<file path="src/rtl/mtm_alu_core_ctrl.sv">
// Sequencer between the frame deserializer and the ALU core.
// Latency with the block idle: in_valid at cycle 0, alu_start at 2, out_valid one cycle after alu_done.
// Backpressure: out_ready stalls only the output stage; the input side never stalls, so extra inputs are dropped and overrun is set.
//
// Ports:
//   clk, rst             clock and synchronous active-low reset
//   in_valid/in_A/in_B/in_op, in_err/in_err_frame   command and error-frame pulses from the deserializer
//   alu_start/alu_A/alu_B/alu_op, alu_done/alu_C/alu_flags   ALU core launch and result
//   out_valid/out_ready/out_is_err/out_C/out_flags/out_ctl   result or error frame to the serializer
//   busy, overrun, timeout   status; overrun and timeout are sticky until reset
// Build option: MTM_CTRL_QUEUE2_EN widens the input slot to a 2-entry FIFO.
module mtm_alu_core_ctrl #(
    parameter int unsigned TIMEOUT_CYC   = 64,
    parameter logic [7:0]  TIMEOUT_FRAME = 8'h87
) (
    input  logic        clk,
    input  logic        rst,
    input  logic        in_valid,
    input  logic [31:0] in_A,
    input  logic [31:0] in_B,
    input  logic [2:0]  in_op,
    input  logic        in_err,
    input  logic [7:0]  in_err_frame,
    output logic        alu_start,
    output logic [31:0] alu_A,
    output logic [31:0] alu_B,
    output logic [2:0]  alu_op,
    input  logic        alu_done,
    input  logic [31:0] alu_C,
    input  logic [3:0]  alu_flags,
    output logic        out_valid,
    output logic        out_is_err,
    output logic [31:0] out_C,
    output logic [3:0]  out_flags,
    output logic [7:0]  out_ctl,
    input  logic        out_ready,
    output logic        busy,
    output logic        overrun,
    output logic        timeout
);

    typedef struct packed {
        logic        is_err;
        logic [31:0] a;
        logic [31:0] b;
        logic [2:0]  op;
        logic [7:0]  frame;
    } entry_t;

    typedef enum logic [2:0] {IDLE, LAUNCH, WAIT_ALU, SEND, SEND_ERR} state_t;

`ifdef MTM_CTRL_QUEUE2_EN
    localparam logic [1:0] QDEPTH = 2'd2;
`else
    localparam logic [1:0] QDEPTH = 2'd1;
`endif

    localparam logic [7:0] TO_LAST = 8'(TIMEOUT_CYC - 1);

    state_t     state;
    entry_t     q0;           // head of the input queue
`ifdef MTM_CTRL_QUEUE2_EN
    entry_t     q1;
`endif
    logic [1:0] q_cnt;
    logic [7:0] wait_cnt;

    logic   pop;
    logic   full;
    logic   push;
    entry_t in_entry;

    // An error pulse wins over a simultaneous command; the command is
    // discarded silently, so it does not count as an overrun.
    always_comb begin
        pop             = (state == IDLE) && (q_cnt != 2'd0);
        full            = (q_cnt == QDEPTH) && !pop;
        push            = (in_valid || in_err) && !full;
        in_entry.is_err = in_err;
        in_entry.a      = in_A;
        in_entry.b      = in_B;
        in_entry.op     = in_op;
        in_entry.frame  = in_err_frame;
    end

    assign busy = (state != IDLE) || (q_cnt != 2'd0);

    // Input queue: shift-down FIFO, head always in q0.
    always_ff @(posedge clk) begin
        if (!rst) begin
            q0      <= '0;
`ifdef MTM_CTRL_QUEUE2_EN
            q1      <= '0;
`endif
            q_cnt   <= 2'd0;
            overrun <= 1'b0;
        end else begin
`ifdef MTM_CTRL_QUEUE2_EN
            if (pop) begin
                q0 <= q1;
            end
            // Write slot is the occupancy after this cycle's pop.
            if (push) begin
                if (q_cnt == 2'd2 || (q_cnt == 2'd1 && !pop)) begin
                    q1 <= in_entry;
                end else begin
                    q0 <= in_entry;
                end
            end
`else
            if (push) begin
                q0 <= in_entry;
            end
`endif
            case ({push, pop})
                2'b10:   q_cnt <= q_cnt + 2'd1;
                2'b01:   q_cnt <= q_cnt - 2'd1;
                default: q_cnt <= q_cnt;
            endcase
            if ((in_valid || in_err) && full) begin
                overrun <= 1'b1;
            end
        end
    end

    // Control FSM, all outputs registered.
    always_ff @(posedge clk) begin
        if (!rst) begin
            state      <= IDLE;
            wait_cnt   <= 8'd0;
            alu_start  <= 1'b0;
            alu_A      <= 32'd0;
            alu_B      <= 32'd0;
            alu_op     <= 3'd0;
            out_valid  <= 1'b0;
            out_is_err <= 1'b0;
            out_C      <= 32'd0;
            out_flags  <= 4'd0;
            out_ctl    <= 8'd0;
            timeout    <= 1'b0;
        end else begin
            case (state)
                IDLE: begin
                    if (pop) begin
                        if (q0.is_err) begin
                            out_ctl    <= q0.frame;
                            out_is_err <= 1'b1;
                            out_valid  <= 1'b1;
                            state      <= SEND_ERR;
                        end else begin
                            alu_A     <= q0.a;
                            alu_B     <= q0.b;
                            alu_op    <= q0.op;
                            alu_start <= 1'b1;
                            state     <= LAUNCH;
                        end
                    end
                end
                LAUNCH: begin
                    alu_start <= 1'b0;
                    wait_cnt  <= 8'd0;
                    state     <= WAIT_ALU;
                end
                WAIT_ALU: begin
                    if (alu_done) begin
                        out_C      <= alu_C;
                        out_flags  <= alu_flags;
                        out_is_err <= 1'b0;
                        out_valid  <= 1'b1;
                        state      <= SEND;
                    end else if (wait_cnt == TO_LAST) begin
                        out_ctl    <= TIMEOUT_FRAME;
                        timeout    <= 1'b1;
                        out_is_err <= 1'b1;
                        out_valid  <= 1'b1;
                        state      <= SEND_ERR;
                    end else if (wait_cnt != 8'hFF) begin
                        wait_cnt <= wait_cnt + 8'd1;
                    end
                end
                SEND, SEND_ERR: begin
                    // out_valid is always high here, so out_ready alone completes the handshake.
                    if (out_ready) begin
                        out_valid <= 1'b0;
                        state     <= IDLE;
                    end
                end
                default: state <= IDLE;
            endcase
        end
    end

endmodule

</file>
<file path="config.mk">
export PLATFORM = asap7
export DESIGN_NAME = mtm_alu_core_ctrl
export DESIGN_NICKNAME = d
export VERILOG_FILES = /design/src/rtl/mtm_alu_core_ctrl.sv
export SDC_FILE = /design/constraint.sdc
export NUM_CORES = 1
export LEC_CHECK = 0
export BUFFER_PORTS_ARGS = -buffer_cell BUFx2_ASAP7_75t_R
export CAP_MARGIN = 20
export CORE_UTILIZATION = 56
export CORNER = WC
export CTS_BUF_LIST = BUFx16f_ASAP7_75t_R
export CTS_CLUSTER_DIAMETER = 25
export DETAILED_ROUTE_END_ITERATION = 8
export PLACE_DENSITY = 0.83
export REMOVE_ABC_BUFFERS = 1
export SYNTH_ARGS = -nofsm -noshare
export SYNTH_HDL_FRONTEND = slang
export SYNTH_SLANG_ARGS = --single-unit
export TNS_END_PERCENT = 1
</file>
<file path="constraint.sdc">
# times in ps, capacitances in fF
create_clock -name clk -period 615 [get_ports clk]
set_input_delay 61.5 -clock clk [delete_from_list [all_inputs] [get_ports clk]]
set_output_delay 61.5 -clock clk [all_outputs]
set_load 1 [all_outputs]
</file>
# Word-level counts from Yosys, hierarchy flattened

Cells that the tools add are included.
Widths: inputs -> output; s select.

Bits in registers: 205
Input port bits: 117
Output and inout bits: 117
Logic and storage cells: 95

Add/sub/neg operators: 3
Eq/ne operators: 18
Muxes and demuxes: 27
Bitwise gates (word level): 2
Reductions and logical operators: 26

Operators with widths:

| cell                | count |
|---|---|
| $mux 8              | 7 |
| $pmux 8 s2          | 2 |
| $ne 2x2->1 const B  | 8 |
| $mux 3              | 5 |
| $pmux 3 s4          | 1 |
| $reduce_and 3->1    | 4 |
| $reduce_and 5->1    | 2 |
| $reduce_bool 2->1   | 5 |
| $add 8x1->8 const B | 1 |
| $eq 8x6->1 const B  | 1 |
| $mux 1              | 8 |
| $ne 8x8->1 const B  | 1 |
| $reduce_and 4->1    | 2 |
| $eq 3x2->1 const B  | 2 |
| $reduce_bool 3->1   | 2 |
| $eq 2x1->1 const B  | 2 |
| $logic_and 1x1->1   | 4 |
| $pmux 1 s2          | 2 |
| $pmux 2 s2          | 1 |
| $eq 3x1->1 const B  | 1 |
| $eq 3x3->1 const B  | 1 |
| $logic_not 3->1     | 1 |
| $ne 3x3->1 const B  | 1 |
| $pmux 1 s3          | 1 |
| 8 further kinds     | 11 |

# Longest topological paths before layout

Gate-level depths: netlist (run 1).

Depth after elaboration: 8
Mapped depth: 11
Depth with buffers taken out: 5

# Worst setup path after synthesis (run 1)

OpenSTA, ideal clock, no wires.

Path type: flip-flop to flip-flop
Start: reg state[2]
End: reg q0[32] (netlist bit)
Setup time: 27.3 ps
Data arrival time: 423.5 ps
Data required time: 587.7 ps
Path slack: 164.2 ps
Stages on the path, launching flop included: 11
Buffers on the path: 5
Clock period less this slack: 450.8 ps
Cell sequence: DFFHQNx1 -> AND3x1 -> BUFx6f -> NOR2x2 -> AO21x1 -> BUFx3 -> BUFx12f -> BUFx12f -> NAND2x1 -> OA211x2 -> BUFx3

Word-level cells in the longest chain between the ends: 6

RTL lines:

| what                   | RTL line | source |
|---|---|---|
| from (decl)            | 60       | `state_t state;` |
| from (signal assigned) | 129      | `state <= IDLE;` |
| from (signal assigned) | 149      | `state <= SEND_ERR;` |
| from (signal assigned) | 155      | `state <= LAUNCH;` |
| $logic_not 3->1        | 76       | `pop = (state == IDLE) && (q_cnt != 2'd0);` |
| $logic_and 1x1->1      | 76       |  |
| $logic_not 1->1        | 77       | `full = (q_cnt == QDEPTH) && !pop;` |
| $logic_and 1x1->1      | 77       |  |
| $logic_not 1->1        | 78       | `push = (in_valid \|\| in_err) && !full;` |
| $logic_and 1x1->1      | 78       |  |
| to (signal assigned)   | 112      | `q0 <= in_entry;` |
| to (decl)              | 61       | `entry_t q0;` |

No other way between the ends.
A chain may end at the register's enable or synchronous reset.

# Worst setup path after layout (run 1)

Start: reg state[2]
End: reg q0[3] (netlist bit)

Same word-level chain as after synthesis.

==> key figures, run 1 <==
Drt
  – Routed length per instance: 2.001 µm
  – ANT nets after route: 0
  – Sum of routed wire segments on M2: 907 µm
  – Vias per cell: 7.006
  – Post-Route WL: 2.507 mm
  – Vias post-DR: 8778
  – Starting DRT DRC Count: 235
  – First-pass DRT Iterations: 3
  – DRC: 0
  – M4 WL: 250 µm
  – M3 routed WL: 1.170 mm

STA
  – Worst slew pin tran: 240.6 ps
  – Final Worst Setup Slack: 89.24 ps
  – Fin crit share: 0.8549
  – Slew Limit Fails: 0
  – Crit path time final: 525.8 ps
  – Final setup vio count: 0
  – Fin. Hold Viols: 0
  – Slew Limit Headroom: 0.2481
  – Worst Clk Skew: 6.402 ps
  – Max Freq: 1902 MHz
  – Setup TNS Final: 0 ps
  – RSZ-0062 raised after global routing: false

Floorplanning
  – Initial core utilization: 0.5719
  – Die Y: 17.69 µm
  – Core Area: 241.0 µm²
  – I/O pins: 234
  – Placement row count: 57
  – Die area: 312.9 µm²
  – Die W: 17.69 µm

Synth
  – Post-synth top cells: DFFHQNx1 (205), INVx1 (201), OA211x2 (183)
  – XOR/XNOR Fraction of Synth Area: 0.001164
  – Mapped Area: 137.8 µm²
  – Top cell type by total area after synthesis: DFFHQNx1
  – Ys async rst share: 0
  – Compound-cell area share of the yosys netlist: 0.2500
  – Average size of a mapped cell: 0.1214 µm²
  – Simple-gate portion of the synthesized area: 0.09352
  – Adder-Cell Fraction of Synth Area: 0
  – Main synth FF type: DFFHQNx1
  – Ranking of synthesized cells by area: DFFHQNx1 (43%), OA211x2 (15%), BUFx2 (9.0%)
  – Yosys reg bits: 205
  – Count leader, synth: DFFHQNx1
  – Post-synth top area share: 0.4337
  – Cells after Synth: 1135
  – Largest family of logic cells by synthesized area: compound AO/OA/AOI/OAI gates
  – Distinct cells, synth: 30
  – Sequential cell area fraction in the yosys report: 0.4337
  – Synth Warn #: 1

Final layout
  – Layout area overhead: 3.586%
  – Area of the multi-input gates: 47.52 µm²
  – Share of cells above drive strength 1: 0.4135
  – Fillcell total: 1182
  – Layout Nets: 1252
  – # diodes: 0
  – Final instance area: 142.8 µm²
  – Reg area: 59.78 µm²

Power
  – P_leak: 1.777 µW
  – Peak supply drop: 0.003397 V
  – Pwr Density: 6427 mW/mm²

Global route
  – Vias in the first global route: 8277
  – Total track usage: 0.09368
  – First-pass GRT wire length: 4.001 mm
  – Total grt overflow: 0
  – Largest net degree at the start of global routing: 86

Place
  – DPL Wire Length: 1.729 mm
  – Placed inst area: 137.9 µm²
  – Port Buffer Count: 233
  – GPL Wtd Cong: 0.5373
  – Post-Place Worst Slack: 91.11 ps

Clock network
  – CTS buffer count: 13
  – Root Buffer: BUFx16f
  – CTS tree: done
  – Later-pin clock latency in the skew report: 89 ps
  – Post-CTS Resized: 0
  – Post-CTS setup-driven buffer insertion count: 0
  – Clock slew at reported path FFs: 24 ps
  – Hold Buf Count CTS: 0
  – Longest Clk Path Bufs: 3
  – Clock Sinks: 205
  – # H-tree levels: 1

Setup path
  – Worst Setup End Kind: register
  – R2r startpoint: state[2]
  – R2R depth: 6
  – R2R Path End: q0[3]
  – Critical path arrival: 595 ps
  – R2r setup slk: 89 ps
  – CP Launch Type: register
  – CP Max Fanout: 35
  – Worst Path Required: 684 ps
  – Worst Setup SP: state[2]
  – Kind of critical path: register to register

Min path
  – HP Start: in_B[15]
  – WHS Path Cells: 2
  – WHS Endpoint: q0[26]
  – Hold crit path type: input port to register

Run
  – Max Cap Violations: 0

Run status
  – Status: finished, final reports clean
critical path: stages (launching register included):
cell,delay [ps]
DFFHQNx1,113
AND3x1,101
NOR2x2,43
AO21x2,78
BUFx5,81
NAND2x1,30
OA211x2,43
cells by family (layout without fill, tap and decap cells):
| family | Yosys count | after routing |
|---|---|---|
| xor+xnor | 1 | 1 |
| compound gates | 324 | 324 |
| simple gates | 141 | 141 |
| flops | 205 | 205 |
| buf+inv | 464 | 468 |
state kept, by name, indices dropped and copies added, names as in the netlist, 3 cells and up:
signal	flops
q0	76
alu_A	32
alu_B	32
out_C	32
out_ctl	8
wait_cnt	8
out_flags	4
alu_op	3
state	3
where the power goes:
| group | leakage [µW] | internal (µW) | switching [µW] | total, µW |
|---|---|---|---|---|
| registers | 0.560 | 394 | 21.3 | 416 |
| clock network | 0.0994 | 118 | 107 | 225 |
| logic | 1.12 | 140 | 135 | 277 |
| total | 1.78 | 653 | 263 | 918 |
placed cells by master, fill, tap and decap left out:
master and instances:
NOR3x1 2, NAND3x1 1, BUFx16f 13, AO21x2 1, NOR2x1 8, AOI21x1 3
CKINVDCx12 1, AND3x1 12, OR2x2 2, AND5x1 1, NOR2x2 1, OR5x1 3
BUFx3 4, BUFx2 237, AO32x1 6, AND2x4 1, AOI211x1 1, AOI22x1 1
OA21x2 7, OA211x2 183, OR3x1 5, INVx3 1, BUFx5 4, DFFHQNx1 205
NAND2x1 88, AND4x1 4, OR4x1 3, BUFx6f 3, INVx2 2, XOR2x2 1
OAI21x1 1, OAI22x1 4, AO21x1 117, INVx1 203, AND2x2 10
metal layers:
layer,vias up,part of all wire,track usage
M6,0,0,0
M4,191,0.10,0.02867
M3,561,0.47,0.1829
M7,-,0,0
M2,4512,0.36,0.2071
M5,0,0.071,0.04095
M1,3514,-,-
stage by stage:
step | utilization | hold slack (ps) | instances | power [µW]
3_3_place_gp | 0.5724 | 98.46 | 1234 | 700.0
4_1_cts | 0.5924 | 17.38 | 1253 | 922.0
6_report | 0.5924 | 20.57 | 1253 | 917.6
5_1_grt | 0.5924 | 16.42 | 1253 | 947.3
2_1_floorplan | - | 64.36 | 872 | 651.2
3_5_place_dp | 0.5724 | 97.98 | 1234 | 702.9
worst max path at each step:
stage	to	slack, ps	cells after the start
final	q0[3]	89	6
after global routing	q0[51]	72	6
after CTS	q0[51]	95	6
after detailed placement	q0[55]	91	6
after global placement	q0[55]	103	6
after floorplan	q0[0]	-578	4
area by class of cell:
| cell class | count | share of cell area |
|---|---|---|
| flip-flops and latches | 205 | 0.4187 |
| multi-input cells | 466 | 0.3328 |
| repair buffers | 248 | 0.1298 |
| inverters | 201 | 0.06158 |
| clock buffers | 13 | 0.02921 |
| well taps | 114 | 0.02328 |
| clock inverters | 6 | 0.004596 |
No activity file was read; power rests on OpenSTA's default activity.
==> run 2, diff against run 1 <==
Settings changed: ABC_AREA set to 1, CORE_UTILIZATION 56 to 55, PLACE_DENSITY 0.83 to 0.82.
==> run 2 against run 1 <==
  * Flip-flop and latch count did not move
  * Synthesized area fell by 7.4%
  * Clock skew rose by 0.46 ps
  * Synthesized cell count fell by 17%
  * Critical path depth rose by 1
  * Global-route usage fell by 0.15 points
  * Utilization rose by 4.2 points
  * First-iteration DRC count fell by 46%
  * Clock-buffer cell count rose by 1
  * Hold slack got worse by 14 ps
  * Register-to-register slack got worse by 11 ps
  * Worst setup slack got worse by 11 ps
  * Critical path type unchanged
==> key figures, run 2 <==
Clock network
  – Later-pin clock latency in the skew report: 89 ps (about the same)
  – Root Buffer: BUFx16f (unchanged)
  – Post-CTS Resized: 0 (unchanged)
  – Clock slew at reported path FFs: 23 ps (was 24 ps)
  – Clock Sinks: 205 (unchanged)
  – Longest Clk Path Bufs: 3 (unchanged)
  – Post-CTS setup-driven buffer insertion count: 0 (unchanged)
  – CTS buffer count: 13 (unchanged)
  – # H-tree levels: 1 (unchanged)
  – CTS tree: done (unchanged)
  – Hold Buf Count CTS: 0 (unchanged)

Final layout
  – Most common cell after layout, fill and taps aside: BUFx2 (unchanged)
  – Layout area overhead: 13.94% (was 3.586%)
  – Register bank with the most flops: q0 (unchanged)
  – Fillcell total: 1161 (was 1182)
  – Layout Nets: 1228 (was 1252)
  – Commonest cells after routing, fill and taps aside: BUFx2 (234), DFFHQNx1 (205), AOI21x1 (159) (was BUFx2 (237), DFFHQNx1 (205), INVx1 (203))
  – # diodes: 0 (unchanged)
  – Share of cells above drive strength 1: 0.3742 (was 0.4135)
  – Util after Layout: 0.6342 (was 0.5924)
  – Max reg flops: 76 (unchanged)
  – Final instance area: 145.5 µm² (was 142.8 µm²)

Drt
  – Starting DRT DRC Count: 128 (was 235)
  – ANT nets after route: 0 (unchanged)
  – Vias per cell: 6.609 (was 7.006)
  – First-pass DRT Iterations: 3 (unchanged)
  – DRC: 0 (unchanged)
  – Post-Route WL: 2.287 mm (was 2.507 mm)
  – Routed length per instance: 1.861 µm (was 2.001 µm)
  – Vias post-DR: 8123 (was 8778)

Setup path
  – Worst Setup End Kind: register (unchanged)
  – Kind of critical path: register to register (unchanged)
  – CP bufs+invs: 2 (was 1)
  – R2r startpoint: state[0] (was state[2])
  – R2R Path End: alu_B[1] (was q0[3])
  – Critical path arrival: 601 ps (was 595 ps)
  – Critical Path, Cell by Cell: INVx2 -> NOR2x1 -> NAND2x2 -> NOR2x2 -> BUFx3 -> AO21x1 -> AOI21x1 (was AND3x1 -> NOR2x2 -> AO21x2 -> BUFx5 -> NAND2x1 -> OA211x2)
  – R2R depth: 7 (was 6)
  – Crit-path max cell delay: 131 ps (was 113 ps)
  – CP max stage cell: DFFHQNx1 (unchanged)
  – R2r setup slk: 78 ps (was 89 ps)
  – Worst Path Required: 679 ps (was 684 ps)
  – CP Max Fanout: 50 (was 35)
  – CP Launch Type: register (unchanged)
  – Delay-heaviest family, CP: buffers and inverters (was simple AND/OR/NAND/NOR gates)

Floorplanning
  – Initial core utilization: 0.5566 (was 0.5719)
  – Die Y: 17.24 µm (was 17.69 µm)
  – Die area: 297.1 µm² (was 312.9 µm²)
  – Placement row count: 56 (was 57)
  – Die W: 17.24 µm (was 17.69 µm)
  – I/O pins: 234 (unchanged)
  – Core Area: 229.4 µm² (was 241.0 µm²)

Power
  – Clock share of power: 0.201 (was 0.245)
  – P_leak: 1.832 µW (was 1.777 µW)
  – Pint: 763.2 µW (was 652.5 µW)
  – Switching Fraction: 0.3289 (was 0.2870)
  – Sw Pwr: 375.0 µW (was 263.3 µW)
  – Pwr Density: 7836 mW/mm² (was 6427 mW/mm²)
  – Logic pwr share: 0.348 (was 0.301)
  – Peak supply drop: 0.003186 V (was 0.003397 V)
  – Sequential Power Share: 0.451 (was 0.453)

Run status
  – Status: finished, final reports clean (unchanged)

STA
  – Worst Clk Skew: 6.859 ps (was 6.402 ps)
  – RSZ-0062 raised after global routing: false (unchanged)
  – Worst slew pin tran: 242.0 ps (was 240.6 ps)
  – Fin. Hold Viols: 0 (unchanged)
  – Crit path time final: 537.1 ps (was 525.8 ps)
  – Final Worst Setup Slack: 77.94 ps (was 89.24 ps)
  – Hold_ws: 6.829 ps (was 20.57 ps)
  – Fin crit share: 0.8733 (was 0.8549)
  – Slew Limit Fails: 0 (unchanged)
  – Final setup vio count: 0 (unchanged)
  – Max Freq: 1862 MHz (was 1902 MHz)
  – Slew Limit Headroom: 0.2436 (was 0.2481)

Global route
  – First-pass GRT wire length: 3.735 mm (was 4.001 mm)
  – Total track usage: 0.09218 (was 0.09368)
  – Vias in the first global route: 7651 (was 8277)
  – Total grt overflow: 0 (unchanged)
  – Largest net degree at the start of global routing: 62 (was 86)

Place
  – Placed inst area: 140.6 µm² (was 137.9 µm²)
  – Post-Place Worst Slack: 91.86 ps (was 91.11 ps)
  – DPL Wire Length: 1.683 mm (was 1.729 mm)
  – GPL Wtd Cong: 0.5523 (was 0.5373)
  – Port Buffer Count: 233 (unchanged)

Min path
  – HP Start: in_B[22] (was in_B[15])
  – Hold crit path type: input port to register (unchanged)
  – WHS Path Cells: 2 (unchanged)
  – WHS Endpoint: q0[33] (was q0[26])

Run
  – Max Cap Violations: 0 (unchanged)

Synth
  – Main synth FF type: DFFHQNx1 (unchanged)
  – Ys async rst share: 0 (unchanged)
  – Sequential cell area fraction in the yosys report: 0.4681 (was 0.4337)
  – Cells after Synth: 946 (was 1135)
  – Distinct cells, synth: 26 (was 30)
  – Synth Warn #: 1 (unchanged)
  – Post-synth top area share: 0.4681 (was 0.4337)
  – Count leader, synth: DFFHQNx1 (unchanged)
  – Post-synth top cells: DFFHQNx1 (205), AOI21x1 (159), INVx1 (142) (was DFFHQNx1 (205), INVx1 (201), OA211x2 (183))
  – Average size of a mapped cell: 0.1350 µm² (was 0.1214 µm²)
  – Ranking of synthesized cells by area: DFFHQNx1 (47%), AOI21x1 (15%), OA21x2 (6.8%) (was DFFHQNx1 (43%), OA211x2 (15%), BUFx2 (9.0%))
  – Yosys reg bits: 205 (unchanged)
  – Top cell type by total area after synthesis: DFFHQNx1 (unchanged)
  – Mapped Area: 127.7 µm² (was 137.8 µm²)
## run 2: cell count changes in the layout (fill, tap and decap cells not counted), moves of 22 or more
cell / delta
OA21x2: +78
OAI21x1: +22
INVx1: -59
OA211x2: -145
NAND2x1: -32
AO21x1: -41
NOR2x1: +22
AOI21x1: +156
## run 2: final cells by class
class                   instances  area [µm²]  area share
multi-input cells             494       51.98      0.3572
well taps                     112       3.266     0.02245
clock buffers                  14       4.491     0.03086
clock inverters                 7      0.3937    0.002706
repair buffers                249       18.87      0.1297
flip-flops and latches        205       59.78      0.4109
inverters                     148       6.721     0.04620
## run 2: logic make-up after synthesis
group	synth area share
DFF	0.4681
AOI/OAI and AO/OA	0.3210
and+or+nand+nor	0.08358
xor gates and xnor gates	0.002512
buffers and inverters	0.1248
## run 2: power by group through the flow
stage	Sequential (µW)	Combinational, µW	Clock [µW]
after floorplan	518	330	0
after global placement	524	395	0
after detailed placement	525	399	0
after CTS	515	400	232
after global routing	519	422	241
final	514	397	229
## run 2: through the flow
stage | setup TNS (ps) | std cells | total power, µW
3_5_place_dp | 0 | 1208 | 923.8
2_1_floorplan | -62663 | 847 | 848.2
4_1_cts | 0 | 1229 | 1147
6_report | 0 | 1229 | 1140
5_1_grt | 0 | 1229 | 1182
3_3_place_gp | 0 | 1208 | 919.6
## run 2: per-layer routing
layer  track usage  vias up  routed length, µm
M5         0.02340        0                 86
M7               0        -                  0
M6               0        0                  0
M4         0.03608       95                282
M2          0.2332     4227                935
M1               -     3350                  -
M3          0.1626      451                983
## run 2: worst max-delay path by stage
stage | slack, ps | depth (start not counted) | start | to
6_report | 78 | 7 | state[0] | alu_B[1]
5_1_grt | 59 | 7 | state[0] | alu_A[14]
3_5_place_dp | 92 | 7 | state[0] | alu_A[1]
3_3_place_gp | 101 | 7 | state[0] | alu_A[17]
4_1_cts | 91 | 7 | state[0] | alu_B[29]
2_1_floorplan | -430 | 3 | rst | q0[10]
==> run 3, diff against run 2 <==
Settings changed: CORE_ASPECT_RATIO set to 0.5.
==> run 3 against run 2 <==
  * Global-route usage rose by 0.18 points
  * Sequential power barely moved
  * Register-to-register slack improved by 32 ps
  * Largest power group unchanged
  * Flip-flop and latch count did not move
  * Critical endpoint is now q0[47]
==> key figures, run 3 (synthesized netlist as in run 2, its figures left out) <==
Clock network
  – Post-CTS setup-driven buffer insertion count: 0 (unchanged)
  – Clock Sinks: 205 (unchanged)
  – Hold Buf Count CTS: 0 (unchanged)
  – CTS tree: done (unchanged)
  – Post-CTS Resized: 0 (unchanged)
  – # H-tree levels: 1 (unchanged)
  – Clock slew at reported path FFs: 31 ps (was 23 ps)
  – Root Buffer: BUFx16f (unchanged)
  – Longest Clk Path Bufs: 3 (unchanged)
  – Later-pin clock latency in the skew report: 90 ps (was 89 ps)
  – CTS buffer count: 12 (was 13)

Setup path
  – Critical Path, Cell by Cell: NAND2x2 -> INVx2 -> NAND2x2 -> AOI21x1 -> INVx6 -> BUFx6f -> AOI21x1 -> OA21x2 (was INVx2 -> NOR2x1 -> NAND2x2 -> NOR2x2 -> BUFx3 -> AO21x1 -> AOI21x1)
  – Critical path arrival: 588 ps (was 601 ps)
  – Worst Setup End Kind: register (unchanged)
  – CP Launch Type: register (unchanged)
  – CP max stage cell: DFFHQNx1 (unchanged)
  – R2R depth: 8 (was 7)
  – R2R Path End: q0[47] (was alu_B[1])
  – CP Max Fanout: 55 (was 50)
  – Delay-heaviest family, CP: buffers and inverters (unchanged)
  – Worst Path Required: 698 ps (was 679 ps)
  – R2r setup slk: 110 ps (was 78 ps)
  – Kind of critical path: register to register (unchanged)
  – CP bufs+invs: 3 (was 2)
  – R2r startpoint: state[2] (was state[0])
  – Crit-path max cell delay: 117 ps (was 131 ps)

Floorplanning
  – Die W: 23.55 µm (was 17.24 µm)
  – Initial core utilization: 0.5642 (was 0.5566)
  – Die area: 300.8 µm² (was 297.1 µm²)
  – I/O pins: 234 (unchanged)
  – Die Y: 12.77 µm (was 17.24 µm)
  – Core Area: 226.3 µm² (was 229.4 µm²)
  – Placement row count: 39 (was 56)

STA
  – Slew Limit Headroom: 0.1569 (was 0.2436)
  – Worst Clk Skew: 7.717 ps (was 6.859 ps)
  – RSZ-0062 raised after global routing: false (unchanged)
  – Max Freq: 1980 MHz (was 1862 MHz)
  – Hold_ws: 2.085 ps (was 6.829 ps)
  – Fin crit share: 0.8211 (was 0.8733)
  – Fin. Hold Viols: 0 (unchanged)
  – Crit path time final: 505.0 ps (was 537.1 ps)
  – Slew Limit Fails: 0 (unchanged)
  – Worst slew pin tran: 269.8 ps (was 242.0 ps)
  – Final setup vio count: 0 (unchanged)

Drt
  – ANT nets after route: 0 (unchanged)
  – Post-Route WL: 2.375 mm (was 2.287 mm)
  – First-pass DRT Iterations: 2 (was 3)
  – M3 routed WL: 1.191 mm (was 983 µm)
  – Vias per cell: 6.899 (was 6.609)
  – Sum of routed wire segments on M2: 844 µm (was 935 µm)
  – Routed length per instance: 1.984 µm (was 1.861 µm)
  – Vias post-DR: 8258 (was 8123)
  – Starting DRT DRC Count: 175 (was 128)
  – M4 WL: 187 µm (was 282 µm)
  – DRC: 0 (unchanged)

Final layout
  – Most common cell after layout, fill and taps aside: BUFx2 (unchanged)
  – Layout area overhead: 13.12% (was 13.94%)
  – Commonest cells after routing, fill and taps aside: BUFx2 (235), DFFHQNx1 (205), AOI21x1 (159) (was BUFx2 (234), DFFHQNx1 (205), AOI21x1 (159))
  – Register bank with the most flops: q0 (unchanged)
  – Share of cells above drive strength 1: 0.3762 (was 0.3742)
  – Layout Nets: 1230 (was 1228)
  – # diodes: 0 (unchanged)
  – Max reg flops: 76 (unchanged)

Min path
  – WHS Endpoint: q0[17] (was q0[33])
  – WHS Path Cells: 2 (unchanged)
  – HP Start: in_B[6] (was in_B[22])
  – Hold crit path type: input port to register (unchanged)

Power
  – Peak supply drop: 0.003942 V (was 0.003186 V)
  – Overall Power: 1137 µW (was 1140 µW)
  – P_leak: 1.830 µW (was 1.832 µW)
  – Pwr Density: 7872 mW/mm² (was 7836 mW/mm²)

Global route
  – Total grt overflow: 0 (unchanged)
  – Total track usage: 0.09397 (was 0.09218)
  – Largest net degree at the start of global routing: 68 (was 62)
  – First-pass GRT wire length: 3.809 mm (was 3.735 mm)
  – Vias in the first global route: 8116 (was 7651)

Place
  – Port Buffer Count: 233 (unchanged)
  – GPL Wtd Cong: 0.5262 (was 0.5523)
  – DPL Wire Length: 1.775 mm (was 1.683 mm)

Run status
  – Status: finished, final reports clean (unchanged)

Run
  – Max Cap Violations: 0 (unchanged)
[run 3: stage by stage]
stage / std cells / util / TNS (ps) / setup slack, ps / instance area [µm²]
after floorplan: 847 / - / -62663 / -429.8 / 118.3
after global placement: 1177 / 0.6176 / 0 / 142.1 / 139.8
after detailed placement: 1177 / 0.6176 / 0 / 135.4 / 139.8
after CTS: 1197 / 0.6383 / 0 / 130.2 / 144.4
after global routing: 1197 / 0.6383 / 0 / 102.2 / 144.4
final: 1197 / 0.6383 / 0 / 110.0 / 144.4
[run 3: worst max path at each step]
stage | from | end | slack [ps] | cells after the start
3_5_place_dp | state[0] | out_C[2] | 135 | 6
6_report | state[2] | q0[47] | 110 | 8
5_1_grt | state[0] | alu_A[26] | 102 | 7
4_1_cts | state[0] | out_C[2] | 130 | 6
2_1_floorplan | rst | q0[10] | -430 | 3
3_3_place_gp | state[0] | out_C[29] | 142 | 6
[run 3: routing by layer]
layer | GRT usage | share of wire | vias up
M5 | 0.03468 | 0.064 | 2
M7 | 0 | 0 | -
M3 | 0.1996 | 0.50 | 409
M6 | 0 | 0 | 2
M1 | - | - | 3354
M2 | 0.2012 | 0.36 | 4295
M4 | 0.02299 | 0.079 | 196
[run 3: area by class of cell]
type,instances,area [µm²]
well taps,78,2.274
clock buffers,13,4.170
clock inverters,7,0.4957
multi-input cells,494,51.98
fillers,1129,81.87
repair buffers,252,19.03
inverters,148,6.721
flip-flops and latches,205,59.78
[run 3: worst reg2reg max path, stage delays in order (launching register included)]
cell      delay (ps)
DFFHQNx1         117
NAND2x2           51
INVx2             26
NAND2x2           31
AOI21x1           41
INVx6             60
BUFx6f           102
AOI21x1           30
OA21x2            39
[run 3: power breakdown]
part           total (µW)  switching, µW  leakage (µW)  internal (µW)
logic                 399            215          1.17            183
clock network         225            107        0.0990            118
registers             513           57.7         0.558            455
total                1140            379          1.83            756
